The PDK used here is IHP SG13G2 with a modified .lib file: the timing, capacitance and power values were changed, while the .lef, .gds and wire RC files are unchanged. All results below are for the modified .lib, and differ from what the original PDK gives.

<file path="config.mk">
export PLATFORM = ihp-sg13g2
export DESIGN_NAME = zlib_seq
export DESIGN_NICKNAME = d
export VERILOG_FILES = /design/src/rtl/zlib_seq.sv
export SDC_FILE = /design/constraint.sdc
export NUM_CORES = 1
export LEC_CHECK = 0
export ABC_CLOCK_PERIOD_IN_PS = 3950
export BUFFER_PORTS_ARGS = -buffer_cell sg13g2_buf_4
export CAP_MARGIN = 40
export CORE_MARGIN = 17
export CORE_UTILIZATION = 51
export DETAILED_ROUTE_END_ITERATION = 8
export LIB_FILES = /design/modified/sg13g2_stdcell_typ_1p20V_25C.lib
export PLACE_DENSITY_LB_ADDON = 0.3
export SETUP_SLACK_MARGIN = 0.1
export SYNTH_ARGS = -nofsm -noshare
export SYNTH_HDL_FRONTEND = slang
export SYNTH_SLANG_ARGS = --single-unit
</file>
<file path="constraint.sdc">
create_clock -name clk -period 3.95 [get_ports clk]
set_input_delay 0.5925 -clock clk [delete_from_list [all_inputs] [get_ports clk]]
set_output_delay 0.5925 -clock clk [all_outputs]
set_load 0.1 [all_outputs]
</file>
<file path="src/rtl/zlib_seq.sv">
// Job sequencer for the fixed-Huffman zlib engine: starts engine and Adler-32,
// gates LZ77 tokens into the engine during its data phase and reports completion.
module zlib_seq #(
    parameter int unsigned LIT_DAT_WD = 8,
    parameter int unsigned LEN_DAT_WD = 7,
    parameter int unsigned DIS_DAT_WD = 7,
    parameter int unsigned CNT_WD     = 16
) (
    input  logic                  clk,
    input  logic                  rst,
    input  logic                  start_i,
    output logic                  busy_o,
    output logic                  done_o,
    output logic [CNT_WD-1:0]     word_cnt_o,
    input  logic                  tok_val_i,
    output logic                  tok_rdy_o,
    input  logic                  tok_flg_lit_i,
    input  logic [LIT_DAT_WD-1:0] tok_lit_i,
    input  logic [LEN_DAT_WD-1:0] tok_len_i,
    input  logic [DIS_DAT_WD-1:0] tok_dis_i,
    input  logic                  tok_lst_i,
    output logic                  adler_start_o,
    input  logic                  adler_done_i,
    output logic                  eng_start_o,
    output logic                  eng_val_o,
    output logic                  eng_flg_lit_o,
    output logic [LIT_DAT_WD-1:0] eng_lit_o,
    output logic [LEN_DAT_WD-1:0] eng_len_o,
    output logic [DIS_DAT_WD-1:0] eng_dis_o,
    output logic                  eng_lst_o,
    input  logic                  eng_word_val_i,
    input  logic                  eng_done_i
);

    typedef enum logic [2:0] {
        ST_IDLE,
        ST_START,
        ST_HDR,
        ST_STREAM,
        ST_TAIL
    } state_t;

    state_t            state_r;
    logic              hdr_cnt_r;
    logic              adler_seen_r;
    logic              done_r;
    logic [CNT_WD-1:0] word_cnt_r;
    logic              in_stream;
    logic              adler_ok;
    logic              in_job;

    // Token gate: the last token waits for the checksum; zero-latency passthrough.
    always_comb begin
        in_stream     = (state_r == ST_STREAM);
        in_job        = (state_r != ST_IDLE) && (state_r != ST_START);
        adler_ok      = adler_seen_r | adler_done_i;
        tok_rdy_o     = in_stream && (!tok_lst_i || adler_ok);
        eng_val_o     = tok_val_i && tok_rdy_o;
        eng_lst_o     = tok_lst_i && eng_val_o;
        eng_flg_lit_o = in_stream && tok_flg_lit_i;
        eng_lit_o     = in_stream ? tok_lit_i : '0;
        eng_len_o     = in_stream ? tok_len_i : '0;
        eng_dis_o     = in_stream ? tok_dis_i : '0;
    end

    assign busy_o        = (state_r != ST_IDLE);
    assign eng_start_o   = (state_r == ST_START);
    assign adler_start_o = (state_r == ST_START);
    assign done_o        = done_r;
    assign word_cnt_o    = word_cnt_r;

    always_ff @(posedge clk or posedge rst) begin
        if (rst) begin
            state_r      <= ST_IDLE;
            hdr_cnt_r    <= 1'b0;
            adler_seen_r <= 1'b0;
            done_r       <= 1'b0;
            word_cnt_r   <= '0;
        end else begin
            done_r <= 1'b0;
            case (state_r)
                ST_IDLE: begin
                    if (start_i) state_r <= ST_START;
                end
                ST_START: begin
                    word_cnt_r   <= '0;
                    adler_seen_r <= 1'b0;
                    hdr_cnt_r    <= 1'b0;
                    state_r      <= ST_HDR;
                end
                // Two cycles for the engine's zlib header and block header.
                ST_HDR: begin
                    hdr_cnt_r <= 1'b1;
                    if (hdr_cnt_r) state_r <= ST_STREAM;
                end
                ST_STREAM: begin
                    if (eng_val_o && tok_lst_i) state_r <= ST_TAIL;
                end
                ST_TAIL: begin
                    if (eng_done_i) begin
                        state_r <= ST_IDLE;
                        done_r  <= 1'b1;
                    end
                end
                default: state_r <= ST_IDLE;
            endcase

            // Checksum flag and saturating word count are live from HDR onwards.
            if (in_job) begin
                if (adler_done_i) adler_seen_r <= 1'b1;
                if (eng_word_val_i && (word_cnt_r != {CNT_WD{1'b1}}))
                    word_cnt_r <= word_cnt_r + CNT_WD'(1);
            end
        end
    end

endmodule

</file>
<file path="ihp-sg13g2_excerpts/config.mk">
# Some lines of ihp-sg13g2/config.mk
# A value set with ?= is a default, which the design's own settings replace.
export DONT_USE_CELLS += \
sg13g2_lgcp_1 \
sg13g2_sighold \
sg13g2_slgcp_1 \
sg13g2_dfrbp_2
export IO_PLACER_V ?= Metal2
export IO_PLACER_H ?= Metal3
export CORE_MARGIN ?= 17.5
export PLACE_DENSITY ?= 0.65
export MIN_ROUTING_LAYER    ?= Metal2
export MAX_ROUTING_LAYER    ?= Metal5
</file>
<file path="ihp-sg13g2_excerpts/tech.lef">
# Some lines of ihp-sg13g2/lef/sg13g2_tech.lef
LAYER Metal2
  TYPE ROUTING ;
  DIRECTION VERTICAL ;
  PITCH 0.48 ;
  WIDTH 0.20 ;
END Metal2
LAYER Metal3
  TYPE ROUTING ;
  DIRECTION HORIZONTAL ;
  PITCH 0.42 ;
  WIDTH 0.20 ;
END Metal3
LAYER Metal4
  TYPE ROUTING ;
  DIRECTION VERTICAL ;
  PITCH 0.48 ;
  WIDTH 0.20 ;
END Metal4
LAYER Metal5
  TYPE ROUTING ;
  DIRECTION HORIZONTAL ;
  PITCH 0.42 ;
  WIDTH 0.20 ;
END Metal5
# Some lines of ihp-sg13g2/lef/sg13g2_stdcell.lef
SITE CoreSite
  CLASS CORE ;
  SIZE 0.48 BY 3.78 ;
END CoreSite
</file>
<file path="ihp-sg13g2_excerpts/setRC.tcl">
# Some lines of ihp-sg13g2/setRC.tcl
# kohm/um and pF/um, for estimates until the routed wires are extracted.
set_layer_rc -layer Metal2 -resistance 2.53519E-03 -capacitance 1.69121E-04
set_layer_rc -layer Metal3 -resistance 1.54329E-03 -capacitance 1.82832E-04
set_layer_rc -layer Metal4 -resistance 6.31424E-04 -capacitance 1.66454E-04
set_layer_rc -layer Metal5 -resistance 6.84051E-04 -capacitance 8.57431E-05
set_wire_rc -signal -resistance 2.07259E-03 -capacitance 1.73072E-04
set_wire_rc -clock -resistance 2.48603E-03 -capacitance 1.44812E-04
</file>
<file path="ihp-sg13g2_excerpts/modified/cells.lib">
/* modified .lib: these are not the original PDK's values */
/* Excerpt of the modified library that the flow read. It holds, for a selection of cell families,
   the type with the most instances after synthesis of the first run. It also covers part of the
   worst setup path after synthesis of the first run. Delay tables are given for some arcs of that
   path, cut to the rows and columns near its slews and loads. The other tables are samples, cut to
   their first index points. Other cells, attributes and tables are omitted. */
/* /design/modified/sg13g2_stdcell_typ_1p20V_25C.lib (modified) */
library (sg13g2_stdcell_typ_1p20V_25C) {
  delay_model : table_lookup;
  capacitive_load_unit (1,pf);
  leakage_power_unit : "1pW";
  time_unit : "1ns";
  voltage_unit : "1V";
  nom_voltage : 1.2;
  power_lut_template (POWER_7x7ds1) {
    variable_1 : input_transition_time;
    variable_2 : total_output_net_capacitance;
  }
  lu_table_template (TIMING_DELAY_7x7ds1) {
    variable_1 : input_net_transition;
    variable_2 : total_output_net_capacitance;
  }
  power_lut_template (passive_POWER_7x1ds1) {
    variable_1 : input_transition_time;
  }
  cell (sg13g2_a21oi_1) {
    area : 9.072;
    cell_leakage_power : 77.8444;
    pin (Y) {
      direction : "output";
      function : "!((A1*A2)+B1)";
      timing () {
        related_pin : "A1";
        timing_sense : negative_unate;
        timing_type : combinational;
        cell_rise (TIMING_DELAY_7x7ds1) {
          index_1 ("0.0186, 0.0966, 0.174");
          index_2 ("0.001, 0.0234, 0.039");
          values ( \
            "0.0487866, 0.185851, 0.279485", \
            "0.0755537, 0.219608, 0.313684", \
            "0.0902061, 0.24799, 0.343262" \
          );
        }
      }
      internal_power () {
        related_pin : "B1";
        rise_power (POWER_7x7ds1) {
          index_1 ("0.0186, 0.0966, 0.174");
          index_2 ("0.001, 0.0234");
          values ( \
            "0.00321898, 0.00386123", \
            "0.00313366, 0.00350401", \
            "0.0033547, 0.00339413" \
          );
        }
      }
    }
    pin (A1) {
      direction : "input";
      capacitance : 0.00355643;
      rise_capacitance : 0.00352339;
      fall_capacitance : 0.00358947;
    }
    pin (A2) {
      direction : "input";
      capacitance : 0.0035984;
      rise_capacitance : 0.00365307;
      fall_capacitance : 0.00354373;
    }
    pin (B1) {
      direction : "input";
      capacitance : 0.00339638;
      rise_capacitance : 0.00347958;
      fall_capacitance : 0.00331319;
    }
  }
  cell (sg13g2_and2_1) {
    area : 9.072;
    cell_leakage_power : 101.831;
    pin (X) {
      direction : "output";
      function : "(A*B)";
      timing () {
        related_pin : "A";
        timing_sense : positive_unate;
        timing_type : combinational;
        cell_rise (TIMING_DELAY_7x7ds1) {
          index_1 ("0.0186, 0.0966, 0.174");
          index_2 ("0.001, 0.0234, 0.039");
          values ( \
            "0.078231, 0.159397, 0.210966", \
            "0.116215, 0.198529, 0.250009", \
            "0.141141, 0.22443, 0.276177" \
          );
        }
      }
      internal_power () {
        related_pin : "B";
        rise_power (POWER_7x7ds1) {
          index_1 ("0.0186, 0.0966, 0.174");
          index_2 ("0.001, 0.0234");
          values ( \
            "0.0133498, 0.0140373", \
            "0.0129286, 0.0135441", \
            "0.0128518, 0.0133649" \
          );
        }
      }
    }
    pin (A) {
      direction : "input";
      capacitance : 0.00277139;
      rise_capacitance : 0.00277336;
      fall_capacitance : 0.00276941;
    }
    pin (B) {
      direction : "input";
      capacitance : 0.00276437;
      rise_capacitance : 0.00282256;
      fall_capacitance : 0.00270619;
    }
  }
  cell (sg13g2_buf_1) {
    area : 7.2576;
    cell_leakage_power : 83.8409;
    pin (X) {
      direction : "output";
      function : "A";
      timing () {
        related_pin : "A";
        timing_sense : positive_unate;
        timing_type : combinational;
        cell_rise (TIMING_DELAY_7x7ds1) {
          index_1 ("0.0186, 0.0966, 0.174");
          index_2 ("0.001, 0.0234, 0.039");
          values ( \
            "0.0815095, 0.189117, 0.260581", \
            "0.136078, 0.244734, 0.316315", \
            "0.170212, 0.280078, 0.351523" \
          );
        }
      }
    }
    pin (A) {
      direction : "input";
      capacitance : 0.00212759;
      rise_capacitance : 0.00215517;
      fall_capacitance : 0.00210001;
    }
  }
  cell (sg13g2_dfrbpq_1) {
    area : 48.9888;
    cell_leakage_power : 290.994;
    pin (Q) {
      direction : "output";
      function : "IQ";
      timing () {
        related_pin : "CLK";
        timing_sense : non_unate;
        timing_type : rising_edge;
        cell_rise (TIMING_DELAY_7x7ds1) {
          index_1 ("0.0186, 0.0966, 0.174");
          index_2 ("0.001, 0.0234");
          values ( \
            "0.196953, 0.279161", \
            "0.244293, 0.327225", \
            "0.276636, 0.359415" \
          );
        }
      }
    }
    pin (CLK) {
      direction : "input";
      capacitance : 0.00310204;
      rise_capacitance : 0.00332567;
      fall_capacitance : 0.00284114;
      internal_power () {
        rise_power (passive_POWER_7x1ds1) {
          index_1 ("0.0186, 0.0966, 0.174");
          values ( \
            "0.0152446, 0.0147115, 0.0147479" \
          );
        }
      }
    }
    pin (D) {
      direction : "input";
      capacitance : 0.00158997;
      rise_capacitance : 0.00157867;
      fall_capacitance : 0.00160129;
    }
    pin (RESET_B) {
      direction : "input";
      capacitance : 0.00569706;
      rise_capacitance : 0.00570818;
      fall_capacitance : 0.00568779;
    }
    ff (IQ,IQN) {
      clear : "RESET_B'";
      clocked_on : "CLK";
      next_state : "D";
    }
  }
  cell (sg13g2_inv_1) {
    area : 5.4432;
    cell_leakage_power : 49.1425;
    pin (Y) {
      direction : "output";
      function : "!(A)";
      timing () {
        related_pin : "A";
        timing_sense : negative_unate;
        timing_type : combinational;
        cell_rise (TIMING_DELAY_7x7ds1) {
          index_1 ("0.0186, 0.0966, 0.174");
          index_2 ("0.001, 0.0234");
          values ( \
            "0.0306414, 0.126496", \
            "0.0593518, 0.189795", \
            "0.0736944, 0.239935" \
          );
        }
      }
    }
    pin (A) {
      direction : "input";
      capacitance : 0.00321154;
      rise_capacitance : 0.0032695;
      fall_capacitance : 0.0031536;
    }
  }
  cell (sg13g2_mux2_1) {
    area : 18.144;
    cell_leakage_power : 192.144;
    pin (X) {
      direction : "output";
      function : "(!S*A0)+(S*A1)";
      timing () {
        related_pin : "A0";
        timing_sense : positive_unate;
        timing_type : combinational;
        cell_rise (TIMING_DELAY_7x7ds1) {
          index_1 ("0.0186, 0.0966");
          index_2 ("0.001, 0.0234");
          values ( \
            "0.087094, 0.164946", \
            "0.126244, 0.204463" \
          );
        }
      }
    }
    pin (A0) {
      direction : "input";
      capacitance : 0.00344788;
      rise_capacitance : 0.00350053;
      fall_capacitance : 0.00339522;
    }
    pin (A1) {
      direction : "input";
      capacitance : 0.00357692;
      rise_capacitance : 0.00362936;
      fall_capacitance : 0.00352448;
    }
    pin (S) {
      direction : "input";
      capacitance : 0.00626238;
      rise_capacitance : 0.00631977;
      fall_capacitance : 0.006205;
    }
  }
  cell (sg13g2_nand2_1) {
    area : 7.2576;
    cell_leakage_power : 67.4338;
    pin (Y) {
      direction : "output";
      function : "!(A*B)";
      timing () {
        related_pin : "A";
        timing_sense : negative_unate;
        timing_type : combinational;
        cell_rise (TIMING_DELAY_7x7ds1) {
          index_1 ("0.0186, 0.0966, 0.174");
          index_2 ("0.001, 0.0234, 0.039");
          values ( \
            "0.0218093, 0.0833859, 0.124892", \
            "0.0419574, 0.124332, 0.167319", \
            "0.0520121, 0.156776, 0.204897" \
          );
        }
      }
    }
    pin (A) {
      direction : "input";
      capacitance : 0.0034054;
      rise_capacitance : 0.00345462;
      fall_capacitance : 0.00335618;
    }
    pin (B) {
      direction : "input";
      capacitance : 0.00351418;
      rise_capacitance : 0.00365332;
      fall_capacitance : 0.00337504;
    }
  }
  cell (sg13g2_nor2_1) {
    area : 7.2576;
    cell_leakage_power : 63.8511;
    pin (Y) {
      direction : "output";
      function : "!(A+B)";
      timing () {
        related_pin : "A";
        timing_sense : negative_unate;
        timing_type : combinational;
        cell_rise (TIMING_DELAY_7x7ds1) {
          index_1 ("0.174, 0.3294, 0.6408, 1.263");
          index_2 ("0.001, 0.0234, 0.039");
          values ( \
            "0.127903, 0.376849, 0.525554", \
            "0.153554, 0.454711, 0.613876", \
            "0.184472, 0.578215, 0.763805", \
            "0.225727, 0.754131, 0.989917" \
          );
        }
      }
      timing () {
        related_pin : "B";
        timing_sense : negative_unate;
        timing_type : combinational;
        cell_fall (TIMING_DELAY_7x7ds1) {
          index_1 ("0.0186, 0.0966, 0.174, 0.3294, 0.6408, 1.263, 2.5074");
          index_2 ("0.001, 0.0234, 0.039");
          values ( \
            "0.0357601, 0.120197, 0.176384", \
            "0.0704103, 0.195243, 0.256221", \
            "0.0889061, 0.251276, 0.323046", \
            "0.112257, 0.335061, 0.427559", \
            "0.142338, 0.45768, 0.583664", \
            "0.177703, 0.626582, 0.807624", \
            "0.213698, 0.839973, 1.10452" \
          );
        }
      }
    }
    pin (A) {
      direction : "input";
      capacitance : 0.003588;
      rise_capacitance : 0.00355437;
      fall_capacitance : 0.00362163;
    }
    pin (B) {
      direction : "input";
      capacitance : 0.00344449;
      rise_capacitance : 0.00353147;
      fall_capacitance : 0.0033575;
    }
  }
  cell (sg13g2_nor3_1) {
    area : 9.072;
    pin (Y) {
      direction : "output";
      function : "!(A+B+C)";
      timing () {
        related_pin : "B";
        timing_sense : negative_unate;
        timing_type : combinational;
        cell_rise (TIMING_DELAY_7x7ds1) {
          index_1 ("0.0186, 0.0966");
          index_2 ("0.108, 0.18, 0.3");
          values ( \
            "1.64539, 2.67033, 4.37838", \
            "1.69509, 2.71992, 4.42835" \
          );
        }
      }
    }
    pin (A) {
      direction : "input";
      capacitance : 0.00355296;
      rise_capacitance : 0.00350475;
      fall_capacitance : 0.00360115;
    }
    pin (B) {
      direction : "input";
      capacitance : 0.00356627;
      rise_capacitance : 0.00355493;
      fall_capacitance : 0.00357762;
    }
    pin (C) {
      direction : "input";
      capacitance : 0.00342054;
      rise_capacitance : 0.00351189;
      fall_capacitance : 0.00332918;
    }
  }
  cell (sg13g2_o21ai_1) {
    area : 9.072;
    cell_leakage_power : 116.509;
    pin (Y) {
      direction : "output";
      function : "!((A1+A2)*B1)";
      timing () {
        related_pin : "A1";
        timing_sense : negative_unate;
        timing_type : combinational;
        cell_rise (TIMING_DELAY_7x7ds1) {
          index_1 ("0.0186, 0.0966");
          index_2 ("0.001, 0.0234, 0.039");
          values ( \
            "0.111625, 0.373457, 0.552743", \
            "0.159232, 0.427573, 0.607332" \
          );
        }
      }
    }
    pin (A1) {
      direction : "input";
      capacitance : 0.00441673;
      rise_capacitance : 0.00453808;
      fall_capacitance : 0.00429539;
    }
    pin (A2) {
      direction : "input";
      capacitance : 0.00437619;
      rise_capacitance : 0.00462108;
      fall_capacitance : 0.00413129;
    }
    pin (B1) {
      direction : "input";
      capacitance : 0.00420462;
      rise_capacitance : 0.0043225;
      fall_capacitance : 0.00408673;
    }
  }
  cell (sg13g2_or4_1) {
    area : 14.5152;
    cell_leakage_power : 99.2872;
    pin (X) {
      direction : "output";
      function : "(A+B+C+D)";
      timing () {
        related_pin : "A";
        timing_sense : positive_unate;
        timing_type : combinational;
        cell_rise (TIMING_DELAY_7x7ds1) {
          index_1 ("0.0186, 0.0966");
          index_2 ("0.001, 0.0234");
          values ( \
            "0.102, 0.207158", \
            "0.167051, 0.271978" \
          );
        }
      }
    }
    pin (A) {
      direction : "input";
      capacitance : 0.00297603;
      rise_capacitance : 0.00299117;
      fall_capacitance : 0.00296088;
    }
    pin (B) {
      direction : "input";
      capacitance : 0.00287172;
      rise_capacitance : 0.00291209;
      fall_capacitance : 0.00283137;
    }
    pin (C) {
      direction : "input";
      capacitance : 0.00283405;
      rise_capacitance : 0.00289268;
      fall_capacitance : 0.00277543;
    }
    pin (D) {
      direction : "input";
      capacitance : 0.00273963;
      rise_capacitance : 0.00285956;
      fall_capacitance : 0.00261971;
    }
  }
}
</file>
# results with the modified .lib
; The excerpt's cells in the synthesized netlist of the first run
[synth_cells_by_type]
columns = cell, n, total_area_um2
row1 = and2_1, 27, 244.9
row2 = dfrbpq_1, 22, 1077.8
row3 = a21oi_1, 14, 127.0
row4 = nor2_1, 14, 101.6
row5 = nand2_1, 13, 94.3
row6 = inv_1, 13, 70.8
row7 = nor3_1, 9, 81.6
row8 = o21ai_1, 9, 81.6
row9 = mux2_1, 4, 72.6
row10 = buf_1, 4, 29.0
row11 = or4_1, 3, 43.5
row12 = other types (14), 34, 404.6
row13 = total, 166, 2429.5

; Slew, load and delay along the worst setup path after synthesis of the first run
; No wires, ideal clock.
[synth_launch]
kind = input-to-reg
input_arrival_ns = 0.5925
[synth_arcs]
columns = cell, pins, edges, in_slew_ns, fanout, load_pF, cell_delay_ns, out_arrival_ns
row1 = nor2_1, B to Y, rise to fall, 0.0000, 3, 0.0104, 0.0590, 0.6515
row2 = nor3_1, B to Y, fall to rise, 0.0788, 4, 0.1105, 1.7194, 2.3709
row3 = nor2_1, B to Y, rise to fall, 2.2379, 1, 0.0036, 0.2747, 2.6456
row4 = nor2_1, A to Y, fall to rise, 0.3757, 1, 0.0016, 0.1663, 2.8119
[synth_path_end]
arrival_ns = 2.8119
required_ns = 3.7622
setup_slack_ns = 0.9504

# results with the modified .lib
==> flow_summary.toml, run 1 <==
[min_path]
holdCritPathClass = "reg2reg"
min_path_cells = 2

[setup_path]
worst_path_max_delay_cell = "dfrbpq_1"
critPathLaunchType = "flop"
critical_path_class = "reg2out"
critPathRequiredTime_ns = 3.36
cp.arrival_ns = 2.29
rr_worst_depth = 5
critPathMostFrequentCell = "buf_1"
cp-end-kind = "output pin"
crit_path_cell_trace = "inv_1 -> nor2_1 -> buf_1 -> buf_1 -> and2_1 -> buf_4"
cp_max_fo = 8
cp_slowest_stage_delay_ns = 0.38

[drt]
drt-total-wl_um = 6140
metal3WireLength_um = 3250
drc = 0
vias = 1468
metal4_length_um = 174
drtIter0Drc = 71
drt_pass1_iterations = 4
ant_nets = 0
wl_per_cell_um = 24.2
drt-metal2-wl_um = 2720
vias_per_cell = 5.78

[pwr]
combPwrFrac_pct = 59.7
seqPwrFrac_pct = 34.9
p_clk_share_pct = 5.4
intPower_mw = 0.810
vdd_drop_max_mv = 5.81
power_density_nw_per_um2 = 424
p_switching_mw = 0.719
p_leak_nw = 58.7
swShare_pct = 47.0
finalPower_mw = 1.53

[clock_network]
cts_root_buf = "buf_2"
cts_max_level = 2
cts_setup_buffers = 0
insertion_delay_ns = 0.36
cts.reportedPaths.clkPinSlew_ns = 0.12
cts_buffers = 5
clockBufferDepth = 2
cts_tree = "done"
hold_buffers = 0
cts.sinks = 22
ctsResizeCount = 0

[sta]
maxSlewHeadroom_pct = 81.0
finalMaxSlewViolations = 0
hold_violations = 0
setup_tns_ns = 0
finalSetupViolations = 0
period_needed_ns = 2.88
skew_ns = 0.00928
fin_crit_sh_pct = 72.9
fmax_mhz = 347
rsz0062_at_grt = "no"
worstMarginPinSlew_ns = 0.476
drv_fanout = 0

[floorplan]
core_area_sq_um = 4410
pin_count = 77
dieArea_sq_um = 10600
dieWidth_um = 103
fp.dieH_um = 103
initial_core_util_pct = 55.1
fp-row-count = 17
tapCellCount = 0

[global_routing]
antenna_found_initial = 0
grt_use_total_pct = 8.22
grt_max_degree = 9
grt_first_pass_wirelength_um = 9730
grt_overflow = 0
grt_pass1_vias = 1459

[cells_and_area]
design_area_sq_um = 3610
seq_area_sq_um = 1080
multi_input_area_sq_um = 1230
fillers = 174
num_antenna_cells = 0
area_growth_pct = 48.5
fin_nets = 285
drive_gt1_share_pct = 32.7

[synth]
yosysWarnings = 1
ys_types = 25
syn_nets = 197
synth_cells = 166
synth-seq-area-share_pct = 44.4
avgSynthCellArea_sq_um = 14.6
synth_seq_cells = 22
syn_area_sq_um = 2430

[placement]
gp_congestion = 0.570
io_buffer_count = 76
hpwl_um = 5320
place_area_sq_um = 3550

[flow_run]
max-cap-violations = 0

[status]
status = "finished clean"
## cells in the mapped netlist
master	n	share of area, %
nor3_1	9	3.4
or3_1	1	0.52
nor4_1	2	0.90
nand4_1	4	1.8
nand2_1	13	3.9
nand3b_1	2	1.0
nand2b_1	2	0.75
nor3_2	2	1.3
nor2b_1	2	0.75
a221oi_1	4	2.4
nor2_1	14	4.2
or4_1	3	1.8
a21oi_1	14	5.2
and4_1	1	0.60
inv_1	13	2.9
or2_1	3	1.1
buf_1	4	1.2
o21ai_1	9	3.4
buf_8	1	0.97
and3_1	4	2.1
a21o_1	1	0.52
dfrbpq_1	22	44
mux2_1	4	3.0
nand3_1	5	1.9
and2_1	27	10
## worst max-delay path: cells and delay by family, from the launching register on
family / cells / cell delay [ns]
simple gates: 2 / 0.40
buf+inv: 4 / 1.14
flops: 1 / 0.38
## registers in the layout (all words and copies together) (netlist names)
register and flops:
state_r 3, adler_seen_r 1, word_cnt_o 16, hdr_cnt_r 1, done_o 1
## metal layers
metal / vias to the layer above / track usage, % / part of all wire, %
Metal1: 766 / - / -
Metal3: 42 / 14.6 / 53
Metal2: 660 / 18.7 / 44
Metal5: - / 0 / 0
Metal4: 0 / 0 / 2.8
## cells by family (layout without fill, tap and decap cells)
group / after synthesis / count (layout) / synth area share (%)
AND/OR/NAND/NOR: 94 / 94 / 36.1
AO/OA/AOI/OAI: 28 / 28 / 11.5
flip-flops: 22 / 22 / 44.4
buffers and inverters: 18 / 106 / 5.08
multiplexers: 4 / 4 / 2.99
## cell type report
| type | count | share of cell area (%) |
|---|---|---|
| clock buffer | 5 | 1.26 |
| inverter | 13 | 1.96 |
| sequential | 22 | 29.9 |
| multi-input combinational | 126 | 34.0 |
| timing repair buffer | 86 | 32.6 |
| clock inverter | 2 | 0.302 |
## cell usage in the layout, fill, tap and decap left out, types with 4 or more instances in the layout
cell	count
mux2_1	4
and2_1	27
a21oi_1	14
nor3_1	9
nor2_1	14
o21ai_1	9
buf_4	76
buf_2	5
and3_1	4
dfrbpq_1	22
nand2_1	13
a221oi_1	4
nand3_1	5
inv_1	15
nand4_1	4
buf_1	10
## metrics by stage
step,hold slack (ns),setup slack (ns),util (%),std cells
after CTS,0.423,1.09,81.8,254
after global placement,0.370,1.63,80.5,247
after floorplan,0.348,0.950,-,166
after global routing,0.415,0.802,81.8,254
final,0.423,1.07,81.8,254
after detailed placement,0.385,1.53,80.5,247
## final timing paths
kind,startpoint,end,slack [ns]
max,state_r[1],eng_lit_o[2],1.07
min,adler_seen_r,adler_seen_r,0.42
max reg2reg,state_r[1],word_cnt_o[15],1.88
min reg2reg,adler_seen_r,adler_seen_r,0.42
max in group asynchronous,rst,word_cnt_o[10],2.35
min in group asynchronous,rst,word_cnt_o[3],0.72
## power by group through the flow
stage	clock, mW	sequential, mW	combinational [mW]
2_1_floorplan	0	0.614	0.605
3_3_place_gp	0	0.543	0.905
3_5_place_dp	0	0.546	0.915
4_1_cts	0.0827	0.532	0.917
5_1_grt	0.0911	0.539	0.954
6_report	0.0821	0.533	0.913
No activity file was read; power rests on OpenSTA's default activity.
==> run 2, diff against run 1 <==
Settings changed: ABC_CLOCK_PERIOD_IN_PS 3950 to 3000, CORE_ASPECT_RATIO set to 0.75, CORE_UTILIZATION 51 to 47.
Clock period 3.95 ns to 3 ns, I/O delays scaled along.
# results with the modified .lib
==> run 2 against run 1 <==
Compared with the run above:
- global-route usage rose by 0.29 points
- count of clock-buffer cells in the layout did not move
- first-iteration DRC count rose by 130%
- largest power group unchanged
- setup slack got worse by 0.68 ns
- clock power rose by 75%
- final area rose by 0.75%
- critical endpoint is now eng_dis_o[0]
- non-clock buffer count fell by 1
- flip-flop and latch count did not move
==> flow_summary.toml, run 2 (synthesis gave the netlist of run 1 again) <==
[cells_and_area]
largest_register_ffs = 16
area_growth_pct = 49.7
multi_input_area_sq_um = 1240
design_area_sq_um = 3640
num_antenna_cells = 0
final_cell_mix = "buf_4, and2_1, dfrbpq_1, inv_1"
drive_gt1_share_pct = 33.2
final_common_cell = "buf_4"
seq_area_sq_um = 1080
finish.utilization_pct = 77.7
fin_nets = 284
fillers = 206

[floorplan]
dieWidth_um = 117
tapCellCount = 0
fp-row-count = 15
dieArea_sq_um = 11300
core_area_sq_um = 4680
initial_core_util_pct = 51.9
fp.dieH_um = 96.3
pin_count = 77

[sta]
rsz0062_at_grt = "no"
finalMaxSlewViolations = 0
skew_ns = 0.00656
fin_crit_sh_pct = 87.2
drv_fanout = 0
setup_tns_ns = 0
finalSetupViolations = 0
worstMarginPinSlew_ns = 0.516
maxSlewHeadroom_pct = 79.4
hold_violations = 0
fmax_mhz = 382
period_needed_ns = 2.62

[status]
status = "finished clean"

[placement]
hpwl_um = 5900
io_buffer_count = 76
gp_congestion = 0.594
place_area_sq_um = 3550

[clock_network]
cts.reportedPaths.clkPinSlew_ns = 0.08
hold_buffers = 0
cts_root_buf = "buf_4"
cts_buffers = 5
ctsResizeCount = 0
insertion_delay_ns = 0.35
cts_setup_buffers = 0
cts_max_level = 2
cts.sinks = 22
clockBufferDepth = 2
cts_tree = "done"

[drt]
drtIter0Drc = 163
metal3WireLength_um = 3580
drt-total-wl_um = 6880
wl_per_cell_um = 27.2
drc = 0
drt-metal2-wl_um = 3130
metal4_length_um = 170
drt_pass1_iterations = 4
ant_nets = 0
vias = 1529
vias_per_cell = 6.04

[pwr]
power_density_nw_per_um2 = 571
vdd_drop_max_mv = 3.91
p_leak_nw = 66.5
finalPower_mw = 2.08

[setup_path]
critPathLaunchType = "flop"
cp-end-kind = "output pin"
critical_path_class = "reg2out"
crit_path_cell_trace = "inv_1 -> nor2_1 -> buf_1 -> and2_1 -> buf_4"
cpLargestDelayFamily = "buffers and inverters"
worst_path_max_delay_cell = "buf_1"
cp_max_fo = 8
critPathRequiredTime_ns = 2.55
critPathBufInv = 3
cp.arrival_ns = 2.17
cp_slowest_stage_delay_ns = 0.38

[global_routing]
grt_overflow = 0
grt_first_pass_wirelength_um = 10400
grt_pass1_vias = 1481
antenna_found_initial = 0
grt_use_total_pct = 8.51
grt_max_degree = 9

[flow_run]
max-cap-violations = 0

[min_path]
holdCritPathClass = "in2reg"
## run 2: metal layers
metal   vias to the layer above  track usage [%]  part of all wire, %
Metal5                        -                0                0.044
Metal4                        2                0                  2.5
Metal3                       49             14.9                   52
Metal2                      718             19.8                   45
Metal1                      760                -                    -
## run 2: path summary, 6_finish.rpt
kind,start,to,slack [ns],depth (start not counted)
min in group asynchronous,rst,hdr_cnt_r,0.67,2
max in group asynchronous,rst,word_cnt_o[5],1.78,3
min reg2reg,adler_seen_r,adler_seen_r,0.40,2
max reg2reg,state_r[1],word_cnt_o[15],0.86,5
min,eng_done_i,done_o,0.31,2
max,state_r[1],eng_dis_o[0],0.38,5
## run 2: cell type report
class / instances / area share (%)
Clock inverter: 2 / 0.299
Timing Repair Buffer: 85 / 32.1
Multi-Input combinational cell: 126 / 34.0
Clock buffer: 5 / 2.00
Sequential cell: 22 / 29.6
Inverter: 13 / 1.95
## run 2: metrics by stage
stage | worst slack, ns | std cells | hold slack [ns]
after global placement | 0.889 | 246 | 0.365
after detailed placement | 0.775 | 246 | 0.379
after CTS | 0.386 | 253 | 0.314
after global routing | 0.228 | 253 | 0.295
after floorplan | 0.300 | 166 | 0.348
final | 0.384 | 253 | 0.313
## run 2: power breakdown
| part | internal, mW | total, mW | switching (mW) |
|---|---|---|---|
| Combinational | 0.371 | 1.22 | 0.854 |
| Sequential | 0.660 | 0.707 | 0.0473 |
| Clock | 0.0719 | 0.144 | 0.0719 |
| Total | 1.10 | 2.08 | 0.973 |
==> run 3, diff against run 2 <==
Settings changed: REMOVE_ABC_BUFFERS set to 1.
# results with the modified .lib
==> run 3 against run 2 <==
Compared with the run above:
- maximum frequency down 0.16%
- die area unchanged
- count of clock-buffer cells in the layout unchanged
- routed wire length down 0.38%
- global-route usage up 0.23 points
- largest cell class unchanged
- non-clock buffer count unchanged
- via count down 2.8%
- total power down 0.13%
- worst hold slack better by 0.023 ns
- combinational power about the same
- clock power about the same
- largest power group unchanged
==> flow_summary.toml, run 3 (synthesis gave the netlist of run 1 again) <==
[sta]
setup_tns_ns = 0
maxSlewHeadroom_pct = 78.5
skew_ns = 0.00897
hold_violations = 0
rsz0062_at_grt = "no"
fmax_mhz = 382
worstMarginPinSlew_ns = 0.539
finalMaxSlewViolations = 0
fin_crit_sh_pct = 87.3
finalSetupViolations = 0
drv_fanout = 0
period_needed_ns = 2.62
setup_slack_ns = 0.380

[pwr]
vdd_drop_max_mv = 7.24
seqPwrFrac_pct = 34.0
p_leak_nw = 66.7
intPower_mw = 1.10
p_clk_share_pct = 7.0
swShare_pct = 46.8
combPwrFrac_pct = 59.0
power_density_nw_per_um2 = 571
p_switching_mw = 0.971

[floorplan]
dieWidth_um = 117
tapCellCount = 0
fp-row-count = 15
pin_count = 77
dieArea_sq_um = 11300
fp.dieH_um = 96.3
initial_core_util_pct = 51.9
core_area_sq_um = 4680

[clock_network]
ctsResizeCount = 0
hold_buffers = 0
cts_root_buf = "buf_4"
cts_max_level = 2
cts.reportedPaths.clkPinSlew_ns = 0.08
insertion_delay_ns = 0.34
cts_buffers = 5
cts_tree = "done"
cts_setup_buffers = 0
clockBufferDepth = 2
cts.sinks = 22

[setup_path]
cp_num_cells = 5
rr_worst_depth = 4
critPathLaunchType = "flop"
critPathBufInv = 3
cp_slowest_stage_delay_ns = 0.39
critical_path_class = "reg2out"
worst_path_max_delay_cell = "nor2_1"
critPathRequiredTime_ns = 2.55
cp_max_fo = 8
crit_path_cell_trace = "inv_1 -> nor2_1 -> buf_1 -> and2_1 -> buf_4"
cpLargestDelayFamily = "buffers and inverters"
cp.arrival_ns = 2.17
cp-end-kind = "output pin"

[drt]
vias_per_cell = 5.87
metal4_length_um = 136
ant_nets = 0
drtIter0Drc = 77
vias = 1486
metal3WireLength_um = 2920
drt-total-wl_um = 6860
drt-metal2-wl_um = 3800
drt_pass1_iterations = 4
wl_per_cell_um = 27.1
drc = 0

[cells_and_area]
area_growth_pct = 49.4
drive_gt1_share_pct = 32.8
seq_area_sq_um = 1080
multi_input_area_sq_um = 1230
final_common_cell = "buf_4"
final_cell_mix = "buf_4, and2_1, dfrbpq_1, inv_1"
num_antenna_cells = 0
fillers = 209
design_area_sq_um = 3630
fin_nets = 284
largest_register_ffs = 16

[min_path]
min_path_cells = 2
holdCritPathClass = "in2reg"

[global_routing]
grt_pass1_vias = 1492
grt_first_pass_wirelength_um = 10700
grt_overflow = 0
grt_use_total_pct = 8.74
grt_max_degree = 9
antenna_found_initial = 0

[placement]
io_buffer_count = 76
place_ws_ns = 0.767
gp_congestion = 0.601
hpwl_um = 5830
place_area_sq_um = 3550

[flow_run]
max-cap-violations = 0

[status]
status = "finished clean"
-- run 3: cell types whose count changed in the layout (fill, tap and decap cells not counted) --
| cell | before | now |
|---|---|---|
| nor3_1 | 8 | 9 |
| nor3_2 | 3 | 2 |
-- run 3: area by class of cell --
type	instances	share of cell area, %
multi-input cells	126	33.9
flip-flops and latches	22	29.7
clock inverters	2	0.300
repair buffers	85	32.2
clock buffers	5	2.00
inverters	13	1.95
-- run 3: path summary, 6_finish.rpt --
| path | slack (ns) | startpoint | to |
|---|---|---|---|
| max | 0.38 | state_r[1] | eng_lit_o[4] |
| min reg2reg | 0.39 | adler_seen_r | adler_seen_r |
| max reg2reg | 1.18 | word_cnt_o[1] | word_cnt_o[2] |
| max in group asynchronous | 1.77 | rst | word_cnt_o[6] |
| min | 0.34 | eng_done_i | done_o |
| min in group asynchronous | 0.66 | rst | adler_seen_r |
-- run 3: per-layer routing --
layer | track usage (%) | up-vias | share of wire [%]
Metal5 | 0 | - | 0
Metal3 | 12.7 | 32 | 43
Metal2 | 23.6 | 693 | 55
Metal1 | - | 761 | -
Metal4 | 0.170 | 0 | 2.0
-- run 3: power by group through the flow --
stage               registers, mW  logic (mW)  clock network, mW
floorplan                   0.819       0.768                  0
global placement            0.712        1.20                  0
detailed placement          0.717        1.23                  0
CTS                         0.704        1.23              0.145
global route                0.709        1.28              0.156
finish                      0.705        1.22              0.144
-- run 3: stage by stage --
stage                     hold slack, ns  instances  utilization [%]  power (mW)
after CTS                          0.327        253             77.5        2.08
after floorplan                    0.348        161                -        1.59
final                              0.336        253             77.5        2.07
after detailed placement           0.367        246             75.7        1.94
after global placement             0.368        246             75.7        1.91
after global routing               0.309        253             77.5        2.15
